This run uses the IHP SG13G2 PDK with a modified .lib file. The gates' delay, capacitance and power values were changed, so the results differ from those of the original IHP SG13G2. The other PDK files (.lef, .gds, wire RC) are unchanged.

--- src/rtl/wb_write_port_ctrl.sv ---
// Single write-port arbiter for the register file: ALU results bypass, long-latency
// results are buffered in a small FIFO that also answers pending-write hazard queries.
module wb_write_port_ctrl #(
    parameter int DATA_WIDTH = 32,
    parameter int ADD_WIDTH  = 5,
    parameter int FIFO_DEPTH = 4
) (
    input  logic                  clk,
    input  logic                  rst,
    input  logic                  alu_valid,
    input  logic [ADD_WIDTH-1:0]  alu_rd,
    input  logic [DATA_WIDTH-1:0] alu_data,
    output logic                  alu_stall,
    input  logic                  ld_valid,
    output logic                  ld_ready,
    input  logic [ADD_WIDTH-1:0]  ld_rd,
    input  logic [DATA_WIDTH-1:0] ld_data,
    input  logic [ADD_WIDTH-1:0]  pend_addr_a,
    input  logic [ADD_WIDTH-1:0]  pend_addr_b,
    output logic                  pend_hit_a,
    output logic                  pend_hit_b,
    output logic                  wr_en,
    output logic [ADD_WIDTH-1:0]  wr_addr,
    output logic [DATA_WIDTH-1:0] wr_data
);

    localparam int PW = $clog2(FIFO_DEPTH);
    localparam int CW = PW + 1;
    localparam logic [CW-1:0] FULL_COUNT = CW'(FIFO_DEPTH);

    logic [ADD_WIDTH-1:0]  r_fifo_rd   [FIFO_DEPTH];
    logic [DATA_WIDTH-1:0] r_fifo_data [FIFO_DEPTH];
    logic [PW-1:0]         r_rd_ptr;
    logic [PW-1:0]         r_wr_ptr;
    logic [CW-1:0]         r_count;

    logic [FIFO_DEPTH-1:0] w_occ;
    logic [FIFO_DEPTH-1:0] w_hit_a;
    logic [FIFO_DEPTH-1:0] w_hit_b;
    logic [FIFO_DEPTH-1:0] w_hit_alu;
    logic                  w_full;
    logic                  w_alu_take;
    logic                  w_alu_issue;
    logic                  w_push;
    logic                  w_pop;

    // An entry is live when its distance from the head is below the occupancy count.
    generate
        for (genvar gi = 0; gi < FIFO_DEPTH; gi++) begin : g_entry
            logic [PW-1:0] w_offset;
            assign w_offset      = PW'(gi) - r_rd_ptr;
            assign w_occ[gi]     = ({1'b0, w_offset} < r_count);
            assign w_hit_a[gi]   = w_occ[gi] && (r_fifo_rd[gi] == pend_addr_a);
            assign w_hit_b[gi]   = w_occ[gi] && (r_fifo_rd[gi] == pend_addr_b);
            assign w_hit_alu[gi] = w_occ[gi] && (r_fifo_rd[gi] == alu_rd);
        end
    endgenerate

    assign pend_hit_a  = (pend_addr_a != '0) && (|w_hit_a);
    assign pend_hit_b  = (pend_addr_b != '0) && (|w_hit_b);

    assign w_full      = (r_count == FULL_COUNT);
    assign w_alu_take  = alu_valid && (alu_rd != '0);
    // Holding the ALU behind a buffered write to the same register keeps WAW order.
    assign alu_stall   = w_alu_take && (w_full || (|w_hit_alu));
    assign ld_ready    = !rst && !w_full;
    assign w_push      = ld_valid && ld_ready && (ld_rd != '0);
    assign w_alu_issue = w_alu_take && !alu_stall;
    assign w_pop       = !w_alu_issue && (r_count != '0);

    always_ff @(posedge clk) begin
        if (w_push) begin
            r_fifo_rd[r_wr_ptr]   <= ld_rd;
            r_fifo_data[r_wr_ptr] <= ld_data;
        end
    end

    always_ff @(posedge clk or posedge rst) begin
        if (rst) begin
            r_rd_ptr <= '0;
            r_wr_ptr <= '0;
            r_count  <= '0;
        end else begin
            if (w_push) r_wr_ptr <= r_wr_ptr + PW'(1);
            if (w_pop)  r_rd_ptr <= r_rd_ptr + PW'(1);
            case ({w_push, w_pop})
                2'b10:   r_count <= r_count + CW'(1);
                2'b01:   r_count <= r_count - CW'(1);
                default: r_count <= r_count;
            endcase
        end
    end

    always_ff @(posedge clk or posedge rst) begin
        if (rst) begin
            wr_en   <= 1'b0;
            wr_addr <= '0;
            wr_data <= '0;
        end else if (w_alu_issue) begin
            wr_en   <= 1'b1;
            wr_addr <= alu_rd;
            wr_data <= alu_data;
        end else if (w_pop) begin
            wr_en   <= 1'b1;
            wr_addr <= r_fifo_rd[r_rd_ptr];
            wr_data <= r_fifo_data[r_rd_ptr];
        end else begin
            wr_en   <= 1'b0;
        end
    end

endmodule

--- config.mk ---
export PLATFORM = ihp-sg13g2
export DESIGN_NAME = wb_write_port_ctrl
export DESIGN_NICKNAME = d
export VERILOG_FILES = /design/src/rtl/wb_write_port_ctrl.sv
export SDC_FILE = /design/constraint.sdc
export NUM_CORES = 1
export LEC_CHECK = 0
export BUFFER_PORTS_ARGS = -buffer_cell sg13g2_buf_2
export CORE_MARGIN = 30
export CORE_UTILIZATION = 55
export DETAILED_ROUTE_END_ITERATION = 8
export LIB_FILES = /design/modified/sg13g2_stdcell_typ_1p20V_25C.lib
export PLACE_DENSITY = 0.81
export SLEW_MARGIN = 20
export SYNTH_ARGS = -nofsm -noshare
export SYNTH_HDL_FRONTEND = slang
export SYNTH_SLANG_ARGS = --single-unit
export TNS_END_PERCENT = 20
--- constraint.sdc ---
create_clock -name clk -period 1.54 [get_ports clk]
set_input_delay 0.308 -clock clk [delete_from_list [all_inputs] [get_ports clk]]
set_output_delay 0.308 -clock clk [all_outputs]
set_load 0.1 [all_outputs]
--- ihp-sg13g2_excerpts/config.mk ---
# From ihp-sg13g2/config.mk (excerpt)
# A value set with ?= is a default, which the design's own settings replace.
export DONT_USE_CELLS += \
sg13g2_lgcp_1 \
sg13g2_sighold \
sg13g2_slgcp_1 \
sg13g2_dfrbp_2
export IO_PLACER_V ?= Metal2
export IO_PLACER_H ?= Metal3
export CORE_MARGIN ?= 17.5
export PLACE_DENSITY ?= 0.65
export MIN_ROUTING_LAYER    ?= Metal2
export MAX_ROUTING_LAYER    ?= Metal5
--- ihp-sg13g2_excerpts/tech.lef ---
# From ihp-sg13g2/lef/sg13g2_tech.lef (excerpt)
LAYER Metal2
  TYPE ROUTING ;
  DIRECTION VERTICAL ;
  PITCH 0.48 ;
  WIDTH 0.20 ;
END Metal2
LAYER Metal3
  TYPE ROUTING ;
  DIRECTION HORIZONTAL ;
  PITCH 0.42 ;
  WIDTH 0.20 ;
END Metal3
LAYER Metal4
  TYPE ROUTING ;
  DIRECTION VERTICAL ;
  PITCH 0.48 ;
  WIDTH 0.20 ;
END Metal4
LAYER Metal5
  TYPE ROUTING ;
  DIRECTION HORIZONTAL ;
  PITCH 0.42 ;
  WIDTH 0.20 ;
END Metal5
# From ihp-sg13g2/lef/sg13g2_stdcell.lef (excerpt)
SITE CoreSite
  CLASS CORE ;
  SIZE 0.48 BY 3.78 ;
END CoreSite
--- ihp-sg13g2_excerpts/setRC.tcl ---
# From ihp-sg13g2/setRC.tcl (excerpt)
# Resistance in kohm and capacitance in pF, per um of wire. Final timing uses extracted values instead.
set_layer_rc -layer Metal2 -resistance 2.53519E-03 -capacitance 1.69121E-04
set_layer_rc -layer Metal3 -resistance 1.54329E-03 -capacitance 1.82832E-04
set_layer_rc -layer Metal4 -resistance 6.31424E-04 -capacitance 1.66454E-04
set_layer_rc -layer Metal5 -resistance 6.84051E-04 -capacitance 8.57431E-05
set_wire_rc -signal -resistance 2.07259E-03 -capacitance 1.73072E-04
set_wire_rc -clock -resistance 2.48603E-03 -capacitance 1.44812E-04
--- ihp-sg13g2_excerpts/modified/cells.lib ---
/* Modified .lib (not the original IHP SG13G2 values) */
/* Excerpt of the modified library that the flow read. It holds, for a selection of cell families,
   the type with the most total area after synthesis of run 1. It also covers part of the worst
   setup path after layout of run 1. Some of that path's arcs have their delay table, with only the
   index points near the path's slews and loads. Where several tables fit an arc's edges, the
   slowest sets its delay; tables that set no delay on this path are left out. Further tables are
   examples, with their first few index points only. Everything else is left out. */
/* /design/modified/sg13g2_stdcell_typ_1p20V_25C.lib (modified) */
library (sg13g2_stdcell_typ_1p20V_25C) {
  delay_model : table_lookup;
  capacitive_load_unit (1,pf);
  leakage_power_unit : "1pW";
  time_unit : "1ns";
  voltage_unit : "1V";
  nom_voltage : 1.2;
  power_lut_template (POWER_7x7ds1) {
    variable_1 : input_transition_time;
    variable_2 : total_output_net_capacitance;
  }
  lu_table_template (TIMING_DELAY_7x7ds1) {
    variable_1 : input_net_transition;
    variable_2 : total_output_net_capacitance;
  }
  power_lut_template (passive_POWER_7x1ds1) {
    variable_1 : input_transition_time;
  }
  cell (sg13g2_a21o_1) {
    area : 12.7008;
    pin (X) {
      direction : "output";
      function : "((A1*A2)+B1)";
      max_capacitance : 0.3;
      timing () {
        related_pin : "B1";
        timing_sense : positive_unate;
        timing_type : combinational;
        when : "(A1 * !A2)";
        cell_fall (TIMING_DELAY_7x7ds1) {
          index_1 ("0.0186, 0.0966");
          index_2 ("0.001, 0.0234");
          values ( \
            "0.0856332, 0.147015", \
            "0.116422, 0.178158" \
          );
        }
      }
    }
    pin (A1) {
      direction : "input";
      capacitance : 0.0034785;
    }
    pin (A2) {
      direction : "input";
      capacitance : 0.0035934;
    }
    pin (B1) {
      direction : "input";
      capacitance : 0.00336849;
    }
  }
  cell (sg13g2_a21oi_1) {
    area : 9.072;
    cell_leakage_power : 113.332;
    pin (Y) {
      direction : "output";
      function : "!((A1*A2)+B1)";
      max_capacitance : 0.3;
      internal_power () {
        related_pin : "B1";
        rise_power (POWER_7x7ds1) {
          index_1 ("0.0186, 0.0966");
          index_2 ("0.001, 0.0234");
          values ( \
            "0.00317488, 0.00380834", \
            "0.00309073, 0.00345601" \
          );
        }
      }
    }
    pin (A1) {
      direction : "input";
      capacitance : 0.00385782;
    }
    pin (A2) {
      direction : "input";
      capacitance : 0.00390335;
    }
    pin (B1) {
      direction : "input";
      capacitance : 0.00368421;
    }
  }
  cell (sg13g2_a22oi_1) {
    area : 10.8486;
    pin (Y) {
      direction : "output";
      function : "!((A1*A2)+(B1*B2))";
      max_capacitance : 0.3;
      timing () {
        related_pin : "A1";
        timing_sense : negative_unate;
        timing_type : combinational;
        when : "(A2 * B1)";
        cell_rise (TIMING_DELAY_7x7ds1) {
          index_1 ("0.0186, 0.0966");
          index_2 ("0.001, 0.0234, 0.039");
          values ( \
            "0.0513715, 0.176272, 0.261954", \
            "0.0779266, 0.207913, 0.293949" \
          );
        }
      }
      timing () {
        related_pin : "B2";
        timing_sense : negative_unate;
        timing_type : combinational;
        when : "(A1 * !A2)";
        cell_rise (TIMING_DELAY_7x7ds1) {
          index_1 ("0.0186, 0.0966, 0.174");
          index_2 ("0.001, 0.0234, 0.039");
          values ( \
            "0.046433, 0.172227, 0.257771", \
            "0.0728824, 0.20582, 0.291696", \
            "0.0896801, 0.237851, 0.324587" \
          );
        }
      }
    }
    pin (A1) {
      direction : "input";
      capacitance : 0.00397262;
    }
    pin (A2) {
      direction : "input";
      capacitance : 0.00396248;
    }
    pin (B1) {
      direction : "input";
      capacitance : 0.00388847;
    }
    pin (B2) {
      direction : "input";
      capacitance : 0.0038597;
    }
  }
  cell (sg13g2_and2_1) {
    area : 9.072;
    cell_leakage_power : 104.584;
    pin (X) {
      direction : "output";
      function : "(A*B)";
      max_capacitance : 0.3;
      timing () {
        related_pin : "A";
        timing_sense : positive_unate;
        timing_type : combinational;
        cell_rise (TIMING_DELAY_7x7ds1) {
          index_1 ("0.0186, 0.0966");
          index_2 ("0.001, 0.0234");
          values ( \
            "0.0609937, 0.124275", \
            "0.0906082, 0.154785" \
          );
        }
      }
    }
    pin (A) {
      direction : "input";
      capacitance : 0.00249171;
    }
    pin (B) {
      direction : "input";
      capacitance : 0.0024854;
    }
  }
  cell (sg13g2_buf_1) {
    area : 7.2576;
    cell_leakage_power : 54.0553;
    pin (X) {
      direction : "output";
      function : "A";
      max_capacitance : 0.3;
    }
    pin (A) {
      direction : "input";
      capacitance : 0.00224076;
    }
  }
  cell (sg13g2_buf_2) {
    area : 9.072;
    pin (X) {
      direction : "output";
      function : "A";
      max_capacitance : 0.6;
      timing () {
        related_pin : "A";
        timing_sense : positive_unate;
        timing_type : combinational;
        cell_rise (TIMING_DELAY_7x7ds1) {
          index_1 ("0.0186, 0.0966");
          index_2 ("0.001, 0.0468");
          values ( \
            "0.0493401, 0.111058", \
            "0.0822874, 0.144956" \
          );
        }
      }
    }
    pin (A) {
      direction : "input";
      capacitance : 0.00259307;
    }
  }
  cell (sg13g2_dfrbpq_1) {
    area : 48.9888;
    cell_leakage_power : 551.357;
    pin (Q) {
      direction : "output";
      function : "IQ";
      max_capacitance : 0.3;
    }
    pin (CLK) {
      direction : "input";
      capacitance : 0.00293586;
      internal_power () {
        rise_power (passive_POWER_7x1ds1) {
          index_1 ("0.0186, 0.0966, 0.174");
          values ( \
            "0.0183377, 0.0176964, 0.0177403" \
          );
        }
      }
    }
    pin (D) {
      direction : "input";
      capacitance : 0.0015048;
    }
    pin (RESET_B) {
      direction : "input";
      capacitance : 0.00539186;
    }
    ff (IQ,IQN) {
      clear : "RESET_B'";
      clocked_on : "CLK";
      next_state : "D";
    }
  }
  cell (sg13g2_dfrbpq_2) {
    area : 50.8032;
    pin (Q) {
      direction : "output";
      function : "IQ";
      max_capacitance : 0.6;
      timing () {
        related_pin : "CLK";
        timing_sense : non_unate;
        timing_type : rising_edge;
        cell_fall (TIMING_DELAY_7x7ds1) {
          index_1 ("0.0186, 0.0966");
          index_2 ("0.001, 0.0468");
          values ( \
            "0.108417, 0.14896", \
            "0.132842, 0.173338" \
          );
        }
      }
    }
    pin (CLK) {
      direction : "input";
      capacitance : 0.0029458;
    }
    pin (D) {
      direction : "input";
      capacitance : 0.00150868;
    }
    pin (RESET_B) {
      direction : "input";
      capacitance : 0.00543856;
    }
    ff (IQ,IQN) {
      clear : "RESET_B'";
      clocked_on : "CLK";
      next_state : "D";
    }
  }
  cell (sg13g2_inv_1) {
    area : 5.4432;
    cell_leakage_power : 44.1022;
    pin (Y) {
      direction : "output";
      function : "!(A)";
      max_capacitance : 0.3;
      timing () {
        related_pin : "A";
        timing_sense : negative_unate;
        timing_type : combinational;
        cell_rise (TIMING_DELAY_7x7ds1) {
          index_1 ("0.0186, 0.0966, 0.174");
          index_2 ("0.001, 0.0234");
          values ( \
            "0.0150122, 0.0619747", \
            "0.0290784, 0.0929867", \
            "0.0361053, 0.117552" \
          );
        }
      }
    }
    pin (A) {
      direction : "input";
      capacitance : 0.0026954;
    }
  }
  cell (sg13g2_mux2_1) {
    area : 18.144;
    cell_leakage_power : 177.364;
    pin (X) {
      direction : "output";
      function : "(!S*A0)+(S*A1)";
      max_capacitance : 0.3;
      timing () {
        related_pin : "A0";
        timing_sense : positive_unate;
        timing_type : combinational;
        cell_rise (TIMING_DELAY_7x7ds1) {
          index_1 ("0.0186, 0.0966, 0.174");
          index_2 ("0.001, 0.0234");
          values ( \
            "0.0972031, 0.184091", \
            "0.140898, 0.228195", \
            "0.170631, 0.259027" \
          );
        }
      }
      internal_power () {
        related_pin : "S";
        rise_power (POWER_7x7ds1) {
          index_1 ("0.0186, 0.0966, 0.174");
          index_2 ("0.001, 0.0234");
          values ( \
            "0.0132521, 0.0138078", \
            "0.0131187, 0.0136462", \
            "0.0130732, 0.0134973" \
          );
        }
      }
    }
    pin (A0) {
      direction : "input";
      capacitance : 0.00375374;
    }
    pin (A1) {
      direction : "input";
      capacitance : 0.00389422;
    }
    pin (S) {
      direction : "input";
      capacitance : 0.00681792;
    }
  }
  cell (sg13g2_nand3_1) {
    area : 9.072;
    cell_leakage_power : 42.7206;
    pin (Y) {
      direction : "output";
      function : "!(A*B*C)";
      max_capacitance : 0.3;
    }
    pin (A) {
      direction : "input";
      capacitance : 0.00397408;
    }
    pin (B) {
      direction : "input";
      capacitance : 0.0041531;
    }
    pin (C) {
      direction : "input";
      capacitance : 0.00411125;
    }
  }
  cell (sg13g2_nand4_1) {
    area : 10.8864;
    pin (Y) {
      direction : "output";
      function : "!(A*B*C*D)";
      max_capacitance : 0.3;
      timing () {
        related_pin : "A";
        timing_sense : negative_unate;
        timing_type : combinational;
        cell_fall (TIMING_DELAY_7x7ds1) {
          index_1 ("0.0186, 0.0966");
          index_2 ("0.001, 0.0234");
          values ( \
            "0.0422852, 0.174795", \
            "0.06163, 0.199431" \
          );
        }
      }
    }
    pin (A) {
      direction : "input";
      capacitance : 0.00396202;
    }
    pin (B) {
      direction : "input";
      capacitance : 0.00415427;
    }
    pin (C) {
      direction : "input";
      capacitance : 0.00418012;
    }
    pin (D) {
      direction : "input";
      capacitance : 0.00413909;
    }
  }
  cell (sg13g2_nor2b_1) {
    area : 9.072;
    cell_leakage_power : 88.5754;
    pin (Y) {
      direction : "output";
      function : "!(A+!B_N)";
      max_capacitance : 0.3;
    }
    pin (A) {
      direction : "input";
      capacitance : 0.00304042;
    }
    pin (B_N) {
      direction : "input";
      capacitance : 0.00235657;
    }
  }
  cell (sg13g2_nor3_2) {
    area : 16.3296;
    pin (Y) {
      direction : "output";
      function : "!(A+B+C)";
      max_capacitance : 0.6;
      timing () {
        related_pin : "C";
        timing_sense : negative_unate;
        timing_type : combinational;
        cell_fall (TIMING_DELAY_7x7ds1) {
          index_1 ("0.0966, 0.174");
          index_2 ("0.001, 0.0468");
          values ( \
            "0.0507669, 0.142109", \
            "0.063637, 0.18275" \
          );
        }
      }
    }
    pin (A) {
      direction : "input";
      capacitance : 0.00599008;
    }
    pin (B) {
      direction : "input";
      capacitance : 0.00598187;
    }
    pin (C) {
      direction : "input";
      capacitance : 0.00579472;
    }
  }
  cell (sg13g2_o21ai_1) {
    area : 9.072;
    cell_leakage_power : 65.8528;
    pin (Y) {
      direction : "output";
      function : "!((A1+A2)*B1)";
      max_capacitance : 0.3;
      timing () {
        related_pin : "A1";
        timing_sense : negative_unate;
        timing_type : combinational;
        cell_rise (TIMING_DELAY_7x7ds1) {
          index_1 ("0.0186, 0.0966, 0.174");
          index_2 ("0.001, 0.0234");
          values ( \
            "0.0775361, 0.259407", \
            "0.110604, 0.296997", \
            "0.132105, 0.329167" \
          );
        }
      }
    }
    pin (A1) {
      direction : "input";
      capacitance : 0.00360756;
    }
    pin (A2) {
      direction : "input";
      capacitance : 0.00357444;
    }
    pin (B1) {
      direction : "input";
      capacitance : 0.0034343;
    }
  }
  cell (sg13g2_or2_1) {
    area : 9.072;
    cell_leakage_power : 120.64;
    pin (X) {
      direction : "output";
      function : "(A+B)";
      max_capacitance : 0.3;
      timing () {
        related_pin : "A";
        timing_sense : positive_unate;
        timing_type : combinational;
        cell_rise (TIMING_DELAY_7x7ds1) {
          index_1 ("0.0186, 0.0966, 0.174");
          index_2 ("0.001, 0.0234, 0.039");
          values ( \
            "0.060876, 0.132128, 0.179036", \
            "0.101013, 0.17283, 0.219795", \
            "0.126897, 0.199653, 0.246574" \
          );
        }
      }
    }
    pin (A) {
      direction : "input";
      capacitance : 0.00222187;
    }
    pin (B) {
      direction : "input";
      capacitance : 0.00206741;
    }
  }
  cell (sg13g2_tiehi) {
    area : 7.2576;
    cell_leakage_power : 43.5496;
    pin (L_HI) {
      direction : "output";
      function : "1";
    }
  }
  cell (sg13g2_xnor2_1) {
    area : 14.5152;
    cell_leakage_power : 198.662;
    pin (Y) {
      direction : "output";
      function : "!(A^B)";
      max_capacitance : 0.3;
      timing () {
        related_pin : "A";
        timing_sense : non_unate;
        timing_type : combinational;
        cell_rise (TIMING_DELAY_7x7ds1) {
          index_1 ("0.0186, 0.0966");
          index_2 ("0.001, 0.0234");
          values ( \
            "0.0440608, 0.150996", \
            "0.0663696, 0.177052" \
          );
        }
      }
    }
    pin (A) {
      direction : "input";
      capacitance : 0.00736454;
    }
    pin (B) {
      direction : "input";
      capacitance : 0.00666569;
    }
  }
}
Results with the modified .lib:
* Cells and area after synthesis of run 1, for the excerpt's cell types
** Instances and area
- dfrbpq_1 :: number 193, total area 9454.8 µm²
- mux2_1 :: number 150, total area 2721.6 µm²
- a21oi_1 :: number 71, total area 644.1 µm²
- xnor2_1 :: number 40, total area 580.6 µm²
- nor2b_1 :: number 37, total area 335.7 µm²
- buf_1 :: number 45, total area 326.6 µm²
- buf_2 :: number 20, total area 181.4 µm²
- a22oi_1 :: number 10, total area 108.5 µm²
- nand3_1 :: number 11, total area 99.8 µm²
- o21ai_1 :: number 11, total area 99.8 µm²
- nand4_1 :: number 5, total area 54.4 µm²
- inv_1 :: number 7, total area 38.1 µm²
- a21o_1 :: number 2, total area 25.4 µm²
- and2_1 :: number 2, total area 18.1 µm²
- or2_1 :: number 2, total area 18.1 µm²
- tiehi :: number 1, total area 7.3 µm²
- types not in the excerpt (15) :: number 158, total area 2803.2 µm²
- total :: number 765, total area 17517.7 µm²

* Cell delays on the worst setup path of the routed design of run 1
With extracted wires. A load is pins plus wire; the timer also models wire resistance, so a delay can differ from the table's value at that load.
** Start of the path
- Path type :: flip-flop to output port
- Launch clock arrival :: 0.3177 ns
** Arcs
- dfrbpq_2 :: pins CLK to Q, edge in and out rise to fall, input wire delay 0.0000 ns, slew at the input 0.0246 ns, output load 0.0183 pF, arc delay 0.1256 ns, arrival at the output 0.4432 ns
- nor2b_2 :: pins B_N to Y, edge in and out fall to fall, input wire delay 0.0001 ns, slew at the input 0.0265 ns, output load 0.0085 pF, arc delay 0.0977 ns, arrival at the output 0.5410 ns
- a21o_1 :: pins B1 to X, edge in and out fall to fall, input wire delay 0.0001 ns, slew at the input 0.0356 ns, output load 0.0071 pF, arc delay 0.1090 ns, arrival at the output 0.6501 ns
- a22oi_1 :: pins A1 to Y, edge in and out fall to rise, input wire delay 0.0001 ns, slew at the input 0.0363 ns, output load 0.0053 pF, arc delay 0.0818 ns, arrival at the output 0.7320 ns
- buf_2 :: pins A to X, edge in and out rise to rise, input wire delay 0.0000 ns, slew at the input 0.0827 ns, output load 0.0223 pF, arc delay 0.1053 ns, arrival at the output 0.8373 ns
- nand4_1 :: pins A to Y, edge in and out rise to fall, input wire delay 0.0004 ns, slew at the input 0.0498 ns, output load 0.0076 pF, arc delay 0.0894 ns, arrival at the output 0.9271 ns
- nor3_2 :: pins C to Y, edge in and out fall to rise, input wire delay 0.0001 ns, slew at the input 0.0878 ns, output load 0.0068 pF, arc delay 0.1100 ns, arrival at the output 1.0372 ns
- nor3_2 :: pins C to Y, edge in and out rise to fall, input wire delay 0.0000 ns, slew at the input 0.1021 ns, output load 0.0067 pF, arc delay 0.0633 ns, arrival at the output 1.1006 ns
- a22oi_1 :: pins B2 to Y, edge in and out fall to rise, input wire delay 0.0001 ns, slew at the input 0.0483 ns, output load 0.0095 pF, arc delay 0.1055 ns, arrival at the output 1.2061 ns
- buf_8 :: pins A to X, edge in and out rise to rise, input wire delay 0.0001 ns, slew at the input 0.1134 ns, output load 0.1032 pF, arc delay 0.1219 ns, arrival at the output 1.3281 ns
** End of the path
- Arrival :: 1.3299 ns
- Required time :: 1.2320 ns
- Setup slack :: -0.0979 ns

Results with the modified .lib:
==> key figures, run 1 <==
Setup path
  • RR Endpoint: wr_data[0]
  • Crit path capture type: output pin
  • Register-to-register setup slack: between 0.1 and 0.15 ns
  • CP startpoint kind: flop
  • Register-to-Register Path Depth: 8
  • FF-to-FF Start: r_rd_ptr[1]
  • Crit Path Category: flop to output pin
  • CP arrival: approximately 1.3 ns
  • Worst-path fanout max: 5
  • Req. time, crit path: 1.23 ns

Timing
  • Fin crit share: 106%
  • PnR worst setup slack: -0.0979 ns
  • Slew @ Worst Pin: around 0.29 ns
  • Final Skew: 0.00736 ns
  • Final Max Tran Viols: 0
  • Final setup fails: 3
  • Highest Clock Rate: between 600 and 700 MHz
  • Fin. Hold Viols: 0
  • Max-fanout violation count: 1
  • Final worst path period need: roughly 1.6 ns
  • RSZ-0062 raised after global routing: yes
  • Max-slew headroom: approximately nine tenths

Drt
  • Detail Route Antenna Nets: 0
  • Routed vias: 6,414
  • 1st-iter DRT viols: approximately 260
  • Routed WL per cell: roughly 30 um
  • DR DRC count: 0
  • Vias/cell: between 5 and 6
  • Final WL: roughly 34,000 um
  • Detailed Routing Iterations Pass 1: 4

Flow run
  • Max capacitance violation total: 0

Clocking
  • Clk buf depth: 3
  • Num CTS Buffers: between 40 and 50
  • CTS clk-pin slew, worst paths: around 0.030 ns
  • # hold bufs at CTS: 0
  • H-tree lvl count: 5
  • CTS tree: done
  • Clk root buf: buf_8
  • Worst-skew pair later-pin latency: 0.32 ns
  • Clock sink count: ~190

Yosys
  • Post-synthesis cell area: ~0.018 mm2
  • Cells after synthesis: between 700 and 800
  • Predominant post-synthesis flop cell: dfrbpq_1
  • Yosys reg bits: ~190
  • Yosys cell types: 31
  • Synth warn: 1
  • Register area share after synthesis: 54.0%
  • Syn_area_per_cell: 22.9 um2

Final layout
  • Final Instance Area: between 0.02 and 0.025 mm2
  • Nets: around 1,200
  • Total of fill cells in the finished design: ~1,400
  • # diodes: 0
  • Layout cell share with drive strength beyond 1: a little over a fifth
  • Layout Utilization: between 60% and 70%
  • Area Overhead vs Synth: 22.9%

Min path
  • Hold crit path type: input pin to flop
  • Hold Crit Endpoint: wr_data[11]
  • Worst hold start: alu_data[11]
  • Worst hold path depth: 3

Power and ir drop
  • Maximum vdd drop: 19.0 mV
  • P_leak: 0.615 uW
  • PD cells: about 1700 mW/mm2

Floorplan
  • Initial Utilization: between 50 and 60%
  • Die Span X: about 240 um
  • Die area: around 0.057 mm2
  • N_taps: 0
  • Placeable Area: 0.0316 mm2
  • Row count: between 40 and 50
  • Die Y: around 240 um
  • Io pins: 130

GRT
  • Overflow after GRT: 0
  • First-pass GRT wire length: ~52,000 um
  • Gr usage total: approximately 7.9%
  • Vias in the first global route: ~7,000
  • Initial antenna violation count: 0
  • Largest net degree at the start of global routing: 17

Run status
  • Failing checks: max-fanout violations, negative setup slack
  • Outcome: finished, violations left

Placement
  • # port buffers: 129
  • Final GP Congestion: approximately 0.55
  • Placement-stage cell area: ~0.02 mm2
  • Post-DP HPWL: ~26,000 um
-- what timing repair did --
action                     CTS  global route
pin swaps                    7             9
setup buffers               11             6
gates resized for setup      7            11
setup endpoints to repair    4            19
-- registers in the layout (all words and copies together) (netlist names) --
name,flops
r_rd_ptr,2
r_fifo_rd,20
wr_en,1
wr_addr,5
r_fifo_data,128
r_count,3
r_wr_ptr,2
wr_data,32
-- where the power goes --
group          switching (uW)  total [uW]  internal, uW
combinational            4560       10800          6210
sequential               1390       18400         17000
clock                    1560        7050          5480
total                    7510       36200         28700
-- critical path, cell delays in order, from the launching register on --
cell and delay (ns):
dfrbpq_2 0.13, nor2b_2 0.10, a21o_1 0.11, a22oi_1 0.08, buf_2 0.11, nand4_1 0.09
nor3_2 0.11, nor3_2 0.06, a22oi_1 0.11, buf_8 0.12
-- synthesized netlist by cell type (5+ instances only) --
cell | number | share of area, %
buf_1 | 45 | 1.9
buf_8 | 11 | 1.5
nand3_1 | 11 | 0.57
nor3_1 | 15 | 0.78
nor2b_1 | 37 | 1.9
inv_1 | 7 | 0.22
xor2_1 | 26 | 2.2
xnor2_1 | 40 | 3.3
buf_4 | 8 | 0.66
mux2_1 | 150 | 16
o21ai_1 | 11 | 0.57
a21oi_1 | 71 | 3.7
mux4_1 | 37 | 8.0
dfrbpq_1 | 193 | 54
nand4_1 | 5 | 0.31
buf_2 | 20 | 1.0
nor2_1 | 38 | 1.6
a22oi_1 | 10 | 0.62
nand2_1 | 9 | 0.37
-- cell families after synthesis --
family / synth area share, %
multiplexers: 23.6
AND/OR/NAND/NOR: 6.49
XOR/XNOR: 5.47
AO/OA/AOI/OAI: 5.18
buffers and inverters: 5.26
flip-flops: 54.0
other: 0.0414
-- cell usage in the layout (no fill, tap or decap), types with 4 or more instances in the layout --
| cell type | n |
|---|---|
| a21oi_1 | 70 |
| a22oi_1 | 10 |
| buf_1 | 54 |
| buf_16 | 16 |
| buf_2 | 152 |
| buf_4 | 16 |
| buf_8 | 44 |
| dfrbpq_1 | 190 |
| inv_1 | 8 |
| mux2_1 | 150 |
| mux4_1 | 37 |
| nand2_1 | 9 |
| nand3_1 | 11 |
| nand4_1 | 5 |
| nor2_1 | 35 |
| nor2_2 | 4 |
| nor2b_1 | 37 |
| nor3_1 | 11 |
| nor3_2 | 4 |
| o21ai_1 | 11 |
| tiehi | 148 |
| xnor2_1 | 40 |
| xor2_1 | 26 |
-- how the worst max path moves through the flow --
| stage | from | to | slack, ns | cells after the start |
|---|---|---|---|---|
| after floorplan | pend_addr_a[4] | pend_hit_a | -0.19 | 6 |
| after global routing | r_rd_ptr[1] | pend_hit_b | -0.21 | 9 |
| after CTS | r_rd_ptr[1] | pend_hit_b | -0.13 | 9 |
| final | r_rd_ptr[1] | pend_hit_b | -0.1 | 9 |
| after global placement | r_rd_ptr[1] | wr_data[29] | -0.02 | 6 |
| after detailed placement | alu_rd[1] | r_rd_ptr[1] | -0.04 | 8 |
-- cell type report --
cell class | instances | area, um2 | area share (%)
tie cells | 148 | 1070 | 4.99
inverters | 7 | 38.1 | 0.177
repair buffers | 233 | 2260 | 10.5
clock inverters | 1 | 5.44 | 0.0253
clock buffers | 49 | 1500 | 6.99
multi-input cells | 480 | 7180 | 33.4
flip-flops and latches | 193 | 9460 | 44.0
-- through the flow --
step / power [uW] / hold slack, ns / TNS, ns / cells / worst slack, ns
CTS: 36100 / 0.116 / -0.359 / 1108 / -0.135
detailed placement: 28800 / 0.214 / -0.143 / 1047 / -0.0404
global placement: 28600 / 0.207 / -0.0230 / 1047 / -0.0164
finish: 36200 / 0.142 / -0.223 / 1111 / -0.0979
floorplan: 26700 / 0.197 / -7.22 / 912 / -0.192
global route: 37200 / 0.110 / -0.507 / 1111 / -0.206
-- layer usage --
metal | up-vias | GRT usage, % | wire length (um)
Metal2 | 2886 | 19.5 | 18200
Metal3 | 107 | 12.7 | 15300
Metal4 | 0 | 0.0302 | 693
Metal1 | 3421 | - | -
Metal5 | - | 0 | 0
(Power assumes the default switching activity.)
==> inputs of run 2 (changes only) <==
--- a/config.mk
+++ b/config.mk
@@ -6,8 +6,9 @@
 export NUM_CORES = 1
 export LEC_CHECK = 0
 export BUFFER_PORTS_ARGS = -buffer_cell sg13g2_buf_2
+export CORE_ASPECT_RATIO = 1.1
 export CORE_MARGIN = 30
-export CORE_UTILIZATION = 55
+export CORE_UTILIZATION = 52
 export DETAILED_ROUTE_END_ITERATION = 8
 export LIB_FILES = /design/modified/sg13g2_stdcell_typ_1p20V_25C.lib
 export PLACE_DENSITY = 0.81
==> constraint.sdc (replaced) <==
create_clock -name clk -period 1.44 [get_ports clk]
set_input_delay 0.288 -clock clk [delete_from_list [all_inputs] [get_ports clk]]
set_output_delay 0.288 -clock clk [all_outputs]
set_load 0.1 [all_outputs]
Results with the modified .lib:
==> key figures, run 2 (synthesized netlist as in run 1, its figures left out) <==
Run status
  • Outcome: finished, violations left
  • Failing checks: max-fanout violations, negative setup slack

Setup path
  • CP arrival: 1.38 ns
  • Register-to-register setup slack: roughly 0.010 ns
  • Crit Path Category: flop to output pin
  • CP startpoint kind: flop
  • FF-to-FF Start: r_rd_ptr[1]
  • Req. time, crit path: ~1.2 ns
  • Crit path capture type: output pin
  • Worst-path fanout max: 7
  • RR Endpoint: r_count[1]
  • Register-to-Register Path Depth: 12

Placement
  • Post-DP HPWL: between 20,000 and 30,000 um
  • Final GP Congestion: around 0.55
  • # port buffers: 129
  • Placement-stage cell area: roughly 0.02 mm2

Timing
  • Final setup fails: 3
  • Slew @ Worst Pin: roughly 0.33 ns
  • Final worst path period need: roughly 1.7 ns
  • PnR worst setup slack: -0.229 ns
  • Fin crit share: 116%
  • Final Skew: 0.0185 ns
  • Highest Clock Rate: 599 MHz
  • Final Max Tran Viols: 0
  • Max-fanout violation count: 1
  • Max-slew headroom: between 80% and 90%
  • RSZ-0062 raised after global routing: yes
  • Fin. Hold Viols: 0

Drt
  • Metal2 Wirelength: just under 20,000 um
  • Vias/cell: roughly 5.9
  • DR WL Metal3: roughly 16,000 um
  • 1st-iter DRT viols: approximately 260
  • Detailed Routing Iterations Pass 1: 4
  • Routed WL per cell: 31.4 um
  • DR DRC count: 0
  • Final WL: approximately 36,000 um
  • Detail Route Antenna Nets: 0
  • Routed vias: approximately 6,700
  • Routed wire length on Metal4: approximately 770 um

Power and ir drop
  • Total power: between 30,000 and 40,000 uW
  • Maximum vdd drop: ~17 mV
  • P_leak: around 0.65 uW
  • PD cells: about 1800 mW/mm2

Clocking
  • Clk root buf: buf_8
  • # hold bufs at CTS: 0
  • CTS tree: done
  • Clk buf depth: 3
  • Worst-skew pair later-pin latency: 0.33 ns
  • Clock sink count: slightly below 200
  • H-tree lvl count: 5
  • CTS clk-pin slew, worst paths: 0.03 ns
  • Num CTS Buffers: 49

Floorplan
  • Initial Utilization: a little over half
  • Die Span X: around 240 um
  • Row count: 50
  • Io pins: 130
  • Placeable Area: 0.0330 mm2
  • Die Y: 253 um
  • Die area: between 0.05 and 0.06 mm2
  • N_taps: 0

GRT
  • GR peak layer: Metal2
  • Vias in the first global route: around 7,000
  • Metal4 GRT Util: 0.137%
  • Global-route track usage on Metal3: about 12%
  • First-pass GRT wire length: approximately 52,000 um
  • Gr usage total: ~7.8%
  • Metal2 GRT Util: 19.2%
  • Initial antenna violation count: 0
  • Largest net degree at the start of global routing: 17
  • Overflow after GRT: 0

Final layout
  • Commonest non-fill, non-tap cell in the layout: dfrbpq_1
  • Layout Utilization: 68.1%
  • Nets: 1,238
  • Layout cell share with drive strength beyond 1: between 20% and 30%
  • Final Instance Area: roughly 0.023 mm2
  • Area Overhead vs Synth: 28.5%
  • Top Registers: r_fifo_data (128), wr_data (32), r_fifo_rd (20)
  • Most frequent cells in the layout: 189 x dfrbpq_1, 150 x mux2_1, 148 x tiehi, 146 x buf_2, 74 x buf_8
  • # diodes: 0
  • Max reg flops: about 130
  • Top reg by flops: r_fifo_data

Min path
  • Worst hold path depth: 3
  • Hold Crit Endpoint: wr_data[21]
  • Hold crit path type: input pin to flop
  • Worst hold start: alu_data[21]

Flow run
  • Max capacitance violation total: 0
## run 2: cell count changes in the layout (fill, tap and decap cells not counted), moves of 2 or more
cell / previous run / this run
buf_8: 44 / 74
nor2_1: 35 / 17
nor2_2: 4 / 22
buf_1: 54 / 69
buf_2: 152 / 146
buf_4: 16 / 11
buf_16: 16 / 20
a21oi_1: 70 / 67
a21oi_2: 1 / 4
nand2b_1: 3 / 1
nand2b_2: 0 / 2
## run 2: final cells by class
| type | instances | area (um2) |
|---|---|---|
| flip-flops and latches | 193 | 9460 |
| repair buffers | 271 | 3130 |
| multi-input cells | 480 | 7280 |
| tie cells | 148 | 1070 |
| fillers | 1419 | 10500 |
| clock inverters | 1 | 5.44 |
| inverters | 7 | 38.1 |
| clock buffers | 49 | 1500 |
## run 2: how the worst max path moves through the flow
stage	startpoint	to	slack, ns	cells after the start
floorplan	r_rd_ptr[1]	pend_hit_b	-0.22	8
global placement	alu_rd[2]	r_rd_ptr[1]	-0.05	9
detailed placement	alu_rd[2]	r_rd_ptr[1]	-0.12	9
CTS	r_count[1]	pend_hit_b	-0.25	7
global route	r_rd_ptr[1]	pend_hit_b	-0.32	9
finish	r_rd_ptr[1]	pend_hit_b	-0.23	9
## run 2: critical path, stage by stage, from the launching register on
cell      delay, ns
dfrbpq_2       0.13
inv_1          0.06
a22oi_1        0.07
o21ai_1        0.12
buf_2          0.13
nand4_1        0.12
nor3_2         0.12
nor3_2         0.08
a22oi_1        0.11
buf_8          0.12
## run 2: timing repair
item                                    in CTS  in global routing
hold endpoints to repair                     0                  0
gates resized for setup                     13                 62
pin swaps                                   11                 15
endpoints found under the setup margin      18                154
setup buffers                                5                 20
## run 2: metrics by stage
step | cells | hold slack (ns) | TNS [ns] | setup slack (ns)
after floorplan | 912 | 0.197 | -21.05 | -0.221
after global placement | 1075 | 0.205 | -0.312 | -0.0477
after detailed placement | 1075 | 0.211 | -1.35 | -0.121
after CTS | 1129 | 0.0799 | -0.637 | -0.255
after global routing | 1149 | 0.0574 | -1.85 | -0.318
final | 1149 | 0.112 | -0.551 | -0.229
## run 2: routing by layer
| layer | up-vias | share of wire, % |
|---|---|---|
| Metal1 | 3517 | - |
| Metal2 | 3087 | 54 |
| Metal3 | 122 | 44 |
| Metal4 | 0 | 2.1 |
| Metal5 | - | 0 |
## run 2: report_power, final
part	switching, uW	total (uW)	internal (uW)
Clock	1670	7540	5870
Sequential	1430	19600	18100
Combinational	5100	12400	7250
==> inputs of run 3 (changes only) <==
--- a/config.mk
+++ b/config.mk
@@ -6,7 +6,7 @@
 export NUM_CORES = 1
 export LEC_CHECK = 0
 export BUFFER_PORTS_ARGS = -buffer_cell sg13g2_buf_2
-export CORE_ASPECT_RATIO = 1.1
+export CORE_ASPECT_RATIO = 1.2
 export CORE_MARGIN = 30
 export CORE_UTILIZATION = 52
 export DETAILED_ROUTE_END_ITERATION = 8
@@ -16,4 +16,4 @@
 export SYNTH_ARGS = -nofsm -noshare
 export SYNTH_HDL_FRONTEND = slang
 export SYNTH_SLANG_ARGS = --single-unit
-export TNS_END_PERCENT = 20
+export TNS_END_PERCENT = 5
Results with the modified .lib:
==> key figures, run 3 (synthesized netlist as in run 1, its figures left out) <==
Run status
  • Outcome: finished, violations left
  • Failing checks: max-fanout violations, negative setup slack

Setup path
  • CP startpoint kind: flop
  • Req. time, crit path: approximately 1.2 ns
  • CP arrival: ~1.3 ns
  • Register-to-Register Path Depth: 12
  • Worst-path fanout max: 7
  • Crit Path Category: flop to output pin
  • Crit path capture type: output pin
  • FF-to-FF Start: r_rd_ptr[1]
  • Critical Path Source: r_count[1]

Drt
  • DR WL Metal3: 15,100 um
  • Vias/cell: roughly 6
  • Final WL: approximately 34,000 um
  • DR DRC count: 0
  • 1st-iter DRT viols: just under 300
  • Routed vias: approximately 6,500
  • Routed WL per cell: 30.6 um
  • Metal2 Wirelength: 18,200 um
  • Detail Route Antenna Nets: 0
  • Routed wire length on Metal4: 447 um
  • Detailed Routing Iterations Pass 1: 4

Timing
  • Max-fanout violation count: 1
  • Fin. Hold Viols: 0
  • Highest Clock Rate: 619 MHz
  • PnR worst setup slack: -0.176 ns
  • Final Skew: 0.00566 ns
  • Max-slew headroom: 88.1%
  • Final worst path period need: roughly 1.6 ns
  • Final setup fails: 3
  • Slew @ Worst Pin: slightly below 0.3 ns
  • Hold_ws: between 0.1 and 0.15 ns
  • Final Max Tran Viols: 0
  • Fin crit share: 112%
  • RSZ-0062 raised after global routing: yes

Placement
  • Setup WS pre-CTS: -0.0785 ns
  • # port buffers: between 100 and 150
  • Post-DP HPWL: 26,300 um
  • Final GP Congestion: about 0.54
  • Placement-stage cell area: 0.0202 mm2

Clocking
  • CTS tree: done
  • Clk buf depth: 3
  • Worst-skew pair later-pin latency: 0.32 ns
  • Clk root buf: buf_8
  • # hold bufs at CTS: 0
  • Num CTS Buffers: 49
  • Clock sink count: 193
  • H-tree lvl count: 5
  • CTS clk-pin slew, worst paths: ~0.02 ns

GRT
  • Gr usage total: 7.56%
  • Overflow after GRT: 0
  • GR peak layer: Metal2
  • Metal2 GRT Util: 18.6%
  • Global-route track usage on Metal3: between 10% and 20%
  • Vias in the first global route: around 7,000
  • Initial antenna violation count: 0
  • Metal4 GRT Util: 0%
  • Largest net degree at the start of global routing: 17
  • First-pass GRT wire length: 51,000 um

Final layout
  • Layout cell share with drive strength beyond 1: between 20% and 30%
  • Most frequent cells in the layout: 190 x dfrbpq_1, 150 x mux2_1, 148 x tiehi, 145 x buf_2, 70 x a21oi_1
  • Top Registers: r_fifo_data (128), wr_data (32), r_fifo_rd (20)
  • Area Overhead vs Synth: 24.2%
  • Final Instance Area: between 0.02 and 0.025 mm2
  • Top reg by flops: r_fifo_data
  • Max reg flops: around 130
  • Nets: between 1,000 and 1,500
  • # diodes: 0
  • Commonest non-fill, non-tap cell in the layout: dfrbpq_1

Floorplan
  • Initial Utilization: between 50% and 60%
  • Die area: roughly 0.059 mm2
  • Placeable Area: 0.0335 mm2
  • N_taps: 0
  • Die Y: between 200 and 300 um
  • Row count: 53
  • Io pins: between 100 and 150
  • Die Span X: roughly 230 um

Power and ir drop
  • Maximum vdd drop: slightly below 20 mV
  • P_leak: 0.691 uW
  • Total power: just under 40,000 uW
  • PD cells: 1780 mW/mm2

Min path
  • Worst hold path depth: 3
  • Hold crit path type: input pin to flop
  • Worst hold start: alu_data[1]

Flow run
  • Max capacitance violation total: 0
run 3: cell count changes in the layout (fill, tap and decap cells not counted), moves of 4 or more:
cell    change
buf_1      -32
buf_16      -4
buf_4       -5
buf_8       -6
nor2_1     +19
nor2_2     -19
run 3: path summary, 6_finish.rpt:
kind                                    end  slack (ns)
worst max-delay path             pend_hit_a       -0.18
worst min-delay path             wr_data[1]        0.13
worst max register to register  wr_data[25]        0.03
worst min register to register  r_wr_ptr[0]        0.22
max in group asynchronous       wr_data[21]        0.88
min in group asynchronous        r_count[0]        0.27
run 3: routing by layer:
metal | share of wire, % | vias to the layer above
Metal4 | 1.3 | 2
Metal2 | 54 | 2994
Metal1 | - | 3414
Metal5 | 0.012 | -
Metal3 | 45 | 109
run 3: cell type report:
class | instances | area (um2)
timing repair buffer | 223 | 2500
inverter | 7 | 39.9
sequential | 193 | 9460
clock inverter | 1 | 5.44
clock buffer | 49 | 1500
tie | 148 | 1070
fill | 1530 | 11700
multi-input combinational | 480 | 7170
run 3: worst max-delay path, stage by stage (launching register included):
cell and delay [ns]:
dfrbpq_1 0.17, buf_1 0.16, o21ai_1 0.09, a22oi_1 0.13
buf_1 0.12, a22oi_1 0.08, a22oi_1 0.13, buf_8 0.13
run 3: power breakdown:
part	internal, uW	switching, uW
logic	6690	4840
clock network	5860	1670
registers	18100	1460
run 3: repair_timing:
item	in CTS	in global routing
setup buffers	2	0
setup endpoints to repair	3	34
hold endpoints to repair	0	0
gates resized for setup	9	4
pin swaps	5	4
run 3: stage by stage:
stage          TNS, ns  utilization (%)  std cells
2_1_floorplan   -21.32                -        912
3_3_place_gp   -0.0806             60.3       1049
5_1_grt          -1.66             65.0       1101
6_report        -0.483             65.0       1101
3_5_place_dp     -1.50             60.3       1049
4_1_cts         -0.541             65.0       1101
